`src/rtl/int_pkg.sv`:
```
// Shared definitions for the interrupt controller: default sizing and
// the FSM state encoding.
package int_pkg;

    localparam int N_SRC_DEF = 8;
    localparam int ID_W_DEF  = 3;

    localparam logic [1:0] S_IDLE    = 2'd0;
    localparam logic [1:0] S_REQ     = 2'd1;
    localparam logic [1:0] S_SERVICE = 2'd2;

    typedef enum logic [1:0] {
        ST_IDLE    = S_IDLE,
        ST_REQ     = S_REQ,
        ST_SERVICE = S_SERVICE
    } state_t;

endpackage

```
`src/rtl/prio_enc.sv`:
```
// Combinational priority encoder: the lowest set index wins.
module prio_enc #(
    parameter int N_SRC = 8,
    parameter int ID_W  = 3
) (
    input  logic [N_SRC-1:0] req,
    output logic [ID_W-1:0]  idx,
    output logic             valid
);

    // hit is one-hot: a request with no request at any lower index
    logic [N_SRC-1:0] hit;

    genvar gi;
    generate
        for (gi = 0; gi < N_SRC; gi++) begin : g_hit
            if (gi == 0) begin : g_first
                assign hit[gi] = req[gi];
            end else begin : g_rest
                assign hit[gi] = req[gi] & ~(|req[gi-1:0]);
            end
        end
    endgenerate

    // Convert the one-hot winner into its binary index
    always_comb begin
        idx = '0;
        for (int i = 0; i < N_SRC; i++) begin
            if (hit[i]) begin
                idx = ID_W'(i);
            end
        end
    end

    assign valid = |req;

endmodule

```
`src/rtl/int_ctrl.sv`:
```
// Interrupt controller: edge capture into pending bits, masking,
// fixed priority selection and a non-nesting request/service handshake.
module int_ctrl
    import int_pkg::*;
#(
    parameter int N_SRC = N_SRC_DEF,
    parameter int ID_W  = ID_W_DEF
) (
    input  logic             clk,
    input  logic             rst,
    input  logic [N_SRC-1:0] irq_in,
    input  logic             mask_we,
    input  logic [N_SRC-1:0] mask_wdata,
    input  logic             int_ack,
    input  logic             eoi,
    output logic             INT,
    output logic [ID_W-1:0]  int_id,
    output logic [N_SRC-1:0] pending,
    output logic             in_service
);

    state_t           state_q, state_d;
    logic [N_SRC-1:0] irq_prev_q;
    logic [N_SRC-1:0] pending_q, pending_d;
    logic [N_SRC-1:0] mask_q, mask_d;
    logic [ID_W-1:0]  int_id_q, int_id_d;

    logic [N_SRC-1:0] edge_vec;
    logic [N_SRC-1:0] clr_vec;
    logic [ID_W-1:0]  win_id;
    logic             win_valid;

    assign edge_vec = irq_in & ~irq_prev_q;

    prio_enc #(
        .N_SRC (N_SRC),
        .ID_W  (ID_W)
    ) u_prio_enc (
        .req   (pending_q & ~mask_q),
        .idx   (win_id),
        .valid (win_valid)
    );

    // Next-state logic; int_id only changes when leaving IDLE, so it stays
    // frozen for the whole request and service.
    always_comb begin
        state_d  = state_q;
        int_id_d = int_id_q;
        clr_vec  = '0;
        case (state_q)
            ST_IDLE: begin
                if (win_valid) begin
                    int_id_d = win_id;
                    state_d  = ST_REQ;
                end
            end
            ST_REQ: begin
                if (int_ack) begin
                    clr_vec = {{(N_SRC-1){1'b0}}, 1'b1} << int_id_q;
                    state_d = ST_SERVICE;
                end
            end
            ST_SERVICE: begin
                if (eoi) begin
                    state_d = ST_IDLE;
                end
            end
            default: state_d = ST_IDLE;
        endcase
    end

    // Pending and mask updates; a fresh edge beats the acknowledge clear,
    // and a mask write is only seen by arbitration from the next cycle.
    always_comb begin
        pending_d = (pending_q & ~clr_vec) | edge_vec;
        mask_d    = mask_we ? mask_wdata : mask_q;
    end

    // State registers; reset leaves every source masked
    always_ff @(posedge clk or posedge rst) begin
        if (rst) begin
            state_q    <= ST_IDLE;
            irq_prev_q <= '0;
            pending_q  <= '0;
            mask_q     <= '1;
            int_id_q   <= '0;
        end else begin
            state_q    <= state_d;
            irq_prev_q <= irq_in;
            pending_q  <= pending_d;
            mask_q     <= mask_d;
            int_id_q   <= int_id_d;
        end
    end

    assign INT        = (state_q == ST_REQ);
    assign in_service = (state_q == ST_SERVICE);
    assign int_id     = int_id_q;
    assign pending    = pending_q;

endmodule

```
`config.mk`:
```
export PLATFORM = asap7
export DESIGN_NAME = int_ctrl
export DESIGN_NICKNAME = d
export VERILOG_FILES = /design/src/rtl/int_pkg.sv /design/src/rtl/prio_enc.sv /design/src/rtl/int_ctrl.sv
export SDC_FILE = /design/constraint.sdc
export NUM_CORES = 1
export LEC_CHECK = 0
export BUFFER_PORTS_ARGS = -buffer_cell BUFx2_ASAP7_75t_R
export CAP_MARGIN = 20
export CORE_MARGIN = 3
export CORE_UTILIZATION = 57
export CORNER = WC
export CTS_CLUSTER_DIAMETER = 25
export DETAILED_ROUTE_END_ITERATION = 10
export HOLD_SLACK_MARGIN = 10.0
export PLACE_DENSITY = 0.84
export SLEW_MARGIN = 25
export SYNTH_ARGS = -nofsm -noshare
export SYNTH_HDL_FRONTEND = slang
export SYNTH_SLANG_ARGS = --single-unit
```
`constraint.sdc`:
```
# times in ps, capacitances in fF
create_clock -name clk -period 690 [get_ports clk]
set_clock_uncertainty 20 [all_clocks]
set_input_delay 34.5 -clock clk [delete_from_list [all_inputs] [get_ports clk]]
set_output_delay 34.5 -clock clk [all_outputs]
set_load 1 [all_outputs]
```
Word-level counts from Yosys, hierarchy flattened:

Cells that the tools add are included.

* flip-flop bits (word level): 29
* input bits: 21
* output and inout port bits: 13
* word-level logic and storage cells: 55

* eq/ne operators: 5
* shifts and indexed selects: 1
* multiplexer cells: 13
* bitwise gates (word level): 21
* reductions and logical operators: 10

Operators by type and width (count)
* $and 8x8->8: 3
* $not 8->8: 3
* $mux 3: 6
* $mux 8: 2
* $or 8x8->8: 1
* $reduce_or 8->1: 1
* $shl 1x3->8 const A: 1
* $and 1x1->1: 7
* $not 1->1: 7
* $reduce_or 7->1: 1
* $mux 2: 3
* $pmux 2 s3: 1
* $reduce_or 6->1: 1
* $reduce_or 5->1: 1
* $ne 2x2->1 const B: 2
* $reduce_or 4->1: 1
* $reduce_and 3->1: 1
* $reduce_or 3->1: 1
* $eq 2x1->1 const B: 1
* $eq 2x2->1 const B: 1
* $logic_not 2->1: 1
* $ne 2x1->1 const B: 1
* $reduce_and 2->1: 1
* $reduce_or 2->1: 1
* $mux 1: 1

Logic depth before layout (Yosys ltp):

* depth in word-level cells: 11
* depth in mapped cells: 5
* mapped depth without buffers: 5

Cells and area by module:

From an unflattened synthesis, not the netlist that was laid out.

* cell total of the unflattened synthesis: 118
* area, all modules: 19.158 µm²

By module, submodules not included
* int_ctrl: times used 1, cells each 101, area each 17.671 µm², seq. area each 10.993 µm²
* prio_enc: times used 1, cells each 17, area each 1.487 µm², seq. area each 0.000 µm²

Least setup slack after synthesis:

No wires, ideal clock.

* path type: reg2reg
* from: reg pending_q[4], in the netlist pending[4]
* to: reg int_id_q[1], in the netlist int_id[1]
* setup time: 37.1 ps
* arrival time: 283.5 ps
* data required time: 632.9 ps
* path slack: 349.4 ps
* cell stages (with the launch flop): 6
* path buffers: 0
* clock period less this slack: 340.6 ps
* cell sequence: DFFASRHQNx1 INVx4 AO22x2 OA211x2 OA211x2 AOI21x1

* cells in the longest elaborated chain, start to end: 7
* elaborated cells on any way between the ends: 17
* those cells by class: mux: 4; bitwise: 8; reduce/logical: 5

RTL lines
* from (decl): RTL line int_ctrl.sv:24 `logic [N_SRC-1:0] pending_q, pending_d;`
* from (signal assigned): RTL line int_ctrl.sv:90 `pending_q <= pending_d;`
* $and 8x8->8 (*): RTL line int_ctrl.sv:39 `.req (pending_q & ~mask_q),`
* $reduce_or 5->1: RTL line prio_enc.sv:20 `assign hit[gi] = req[gi] & ~(|req[gi-1:0]);`
* $not 1->1: RTL line prio_enc.sv:20
* $and 1x1->1: RTL line prio_enc.sv:20
* $mux 3 (3 in a row): RTL line prio_enc.sv:29 `if (hit[i]) begin`
* to (signal assigned): RTL line int_ctrl.sv:92 `int_id_q <= int_id_d;`
* to (decl): RTL line int_ctrl.sv:26 `logic [ID_W-1:0] int_id_q, int_id_d;`

Mark *: on every way between the ends. The rest lies on a longest branch, timed or not.
A chain may end at the register's enable or synchronous reset.

Worst setup path in the final report:

* from: reg state_q[0]
* to: reg pending_q[7], in the netlist pending[7]

* cells in the longest elaborated chain, start to end: 5

RTL lines
* from (decl): RTL line int_ctrl.sv:22 `state_t state_q, state_d;`
* from (signal assigned): RTL line int_ctrl.sv:88 `state_q <= state_d;`
* $eq 2x1->1: RTL line int_ctrl.sv:50 `case (state_q)`
* $mux 8: RTL line int_ctrl.sv:50
* $not 8->8: RTL line int_ctrl.sv:75 `pending_d = (pending_q & ~clr_vec) | edge_vec;`
* $and 8x8->8: RTL line int_ctrl.sv:75
* $or 8x8->8: RTL line int_ctrl.sv:75
* via pending_d[7]: RTL line int_ctrl.sv:24

The timed path passes the listed nets, and every way through them passes these cells.

==> impl_metrics.ini <==
[routing]
drt_drc_violations_left = 0
wl_m3_um = 253
detail_route.wl_per_cell_um = 1.85
drt_wl_total_um = 489
vias = 1504
first_iter_violations = 29
vias_per_cell = 5.68
route.m4.wl_um = 64
first_pass_iters = 3
ant_nets = 0
wl_m2_um = 142

[critical_path]
cp-end-kind = flop
crit_fanout = 5
reg2reg_from = state_q[0]$_DFFE_PP0P_
cp-start-kind = flop
arrival_ps = 420
path_class = reg -> reg
critPathRequiredTime_ps = 737
crit_start = state_q[0]$_DFFE_PP0P_

[floorplanning]
die-height_um = 11.7
fp.dieArea_um2 = 137
io_pins = 34
die_w_um = 11.7
core_area_um2 = 30.6
start_util_pct = 60.8
rows = 20

[power_and_ir_drop]
p_seq_share_pct = 41.6
power_frac_clock_pct = 22.6
power_frac_comb_pct = 35.9
vdd_drop_max_mv = 3.88
p_leak_nw = 250
netSwitchingPower_w = 0.0000477
swShare_pct = 34.6
power.internal_w = 0.0000898
power.density_nw_per_um2 = 5000

[global_route]
overflow = 0
track_usage_pct = 4.34
grt_max_degree = 30
grt_pass1_wl_um = 733
grt_pass1_vias = 1480

[clock_network]
cts_tree = done
cts_setup_buffers = 0
numCtsBuffers = 5
post_cts_resized = 0
h-tree-depth = 2
max-clock-path-buffers = 2
clock_latency_ps = 75
cts.sinks = 29
hold_buffers = 46
path_clk_slew_ps = 45
root_buffer = BUFx2

[sta]
worst_slew_pin_slew_ps = 210
slew_headroom_pct = 34.5
fin_hold_ws_ps = 17.0
rsz0062_at_grt = false
period_share_pct = 54.0
post-route-min-period_ps = 373
finalWorstSetupSlack_ps = 317
slew_violations = 0
setup_tns_ps = 0
max_freq_mhz = 2680
setup_viol = 0
hold_viol_final = 0

[layout]
final_net_count = 245
nFillCells = 112
drive_gt1_share_pct = 51.1
final_cell_mix = BUFx2, DFFASRHQNx1, TIEHIx1, INVx1, NAND2x1
syn_to_final_growth_pct = 48.0
final_common_cell = BUFx2
antenna_cells = 0
stdcell_area_um2 = 27.6

[synthesis]
syn_inst = 112
synth_seq_area_share_pct = 59.0
yosysWarnings = 1
async_flop_share_pct = 100
syn_area_um2 = 18.6
synth.distinct_cells = 23
syn_area_per_cell_um2 = 0.166
ys_ff_latch = 29
synth-main-ff-cell = DFFASRHQNx1

[worst_hold_path]
hp-class = in -> reg
hp-start = irq_in[1]

[placement]
dpl_cell_area_um2 = 23.2
dp_worst_setup_slack_ps = 330
place_congestion = 0.475
dp_hpwl_um = 328
port_buffers = 33

[job]
cap_violations = 0

[run_status]
status = complete, no violations
[critical path, cell delays in order (launching register included)]
cell         delay [ps]
DFFASRHQNx1         121
INVx1                31
AND3x1               65
NAND2x1              31
OR3x1                52
AO22x2               44
[state kept, by name, summed over array words and instances, names as in the netlist]
| signal | flops |
|---|---|
| mask_q | 8 |
| state_q | 2 |
| pending | 8 |
| int_id | 3 |
| irq_prev_q | 8 |
[path summary, 6_finish.rpt]
path	cells after the start	slack [ps]	end
max	5	317	pending[7]$_DFF_PP0_
max reg2reg	5	317	pending[7]$_DFF_PP0_
min	4	17	irq_prev_q[1]$_DFF_PP0_
max in group asynchronous	4	516	mask_q[1]$_DFFE_PP1P_
min in group asynchronous	4	34	irq_prev_q[0]$_DFF_PP0_
min reg2reg	1	73	pending[5]$_DFF_PP0_
[synth_stat cells, drive strengths merged (2+ instances only)]
master	instances	area, um^2
AND2	2	0.175
AND4	2	0.204
AO21	4	0.350
AO22	8	1.15
AOI21	3	0.350
AOI221	2	0.408
BUF	3	0.219
DFFASRHQN	29	11.0
INV	19	0.948
NAND2	13	1.14
NOR2	2	0.175
OA21	9	0.919
OA211	3	0.350
OAI21	2	0.233
OR3	7	0.612
[metrics by stage]
step / cells / util (%) / power, W
3_3_place_gp: 210 / 75.8 / 0.000103
4_1_cts: 264 / 89.8 / 0.000137
5_1_grt: 265 / 90.0 / 0.000143
3_5_place_dp: 210 / 75.8 / 0.000104
2_1_floorplan: 140 / - / 0.0000902
6_report: 265 / 90.0 / 0.000138
[area by class of cell]
type | instances | area (um^2) | share of cell area [%]
sequential | 29 | 11.0 | 39.9
multi-input combinational | 60 | 6.42 | 23.3
timing repair buffer | 80 | 5.83 | 21.2
tie | 29 | 1.27 | 4.60
tap | 40 | 1.17 | 4.23
inverter | 19 | 0.962 | 3.49
clock buffer | 8 | 0.919 | 3.33
[per-layer routing]
layer / track usage [%] / part of all wire, %
M5: 2.52 / 5.7
M2: 6.99 / 29
M3: 9.37 / 52
M4: 2.33 / 13
M6: 0 / 0
M7: 0 / 0
[cell families (layout without fill, tap and decap cells)]
group,count (synthesis),in the layout,share of synthesized area (%)
compound gates,33,33,21.6
flops,29,29,59.0
simple gates,27,27,12.8
buf+inv,22,107,6.26
other cells,1,29,0.235
[power groups by stage]
stage	Sequential [W]	Combinational (W)	Clock, W
CTS	0.0000568	0.0000493	0.0000310
global route	0.0000577	0.0000526	0.0000324
detailed placement	0.0000578	0.0000457	0
finish	0.0000572	0.0000494	0.0000311
floorplan	0.0000540	0.0000362	0
global placement	0.0000576	0.0000449	0
(Power assumes the default switching activity.)
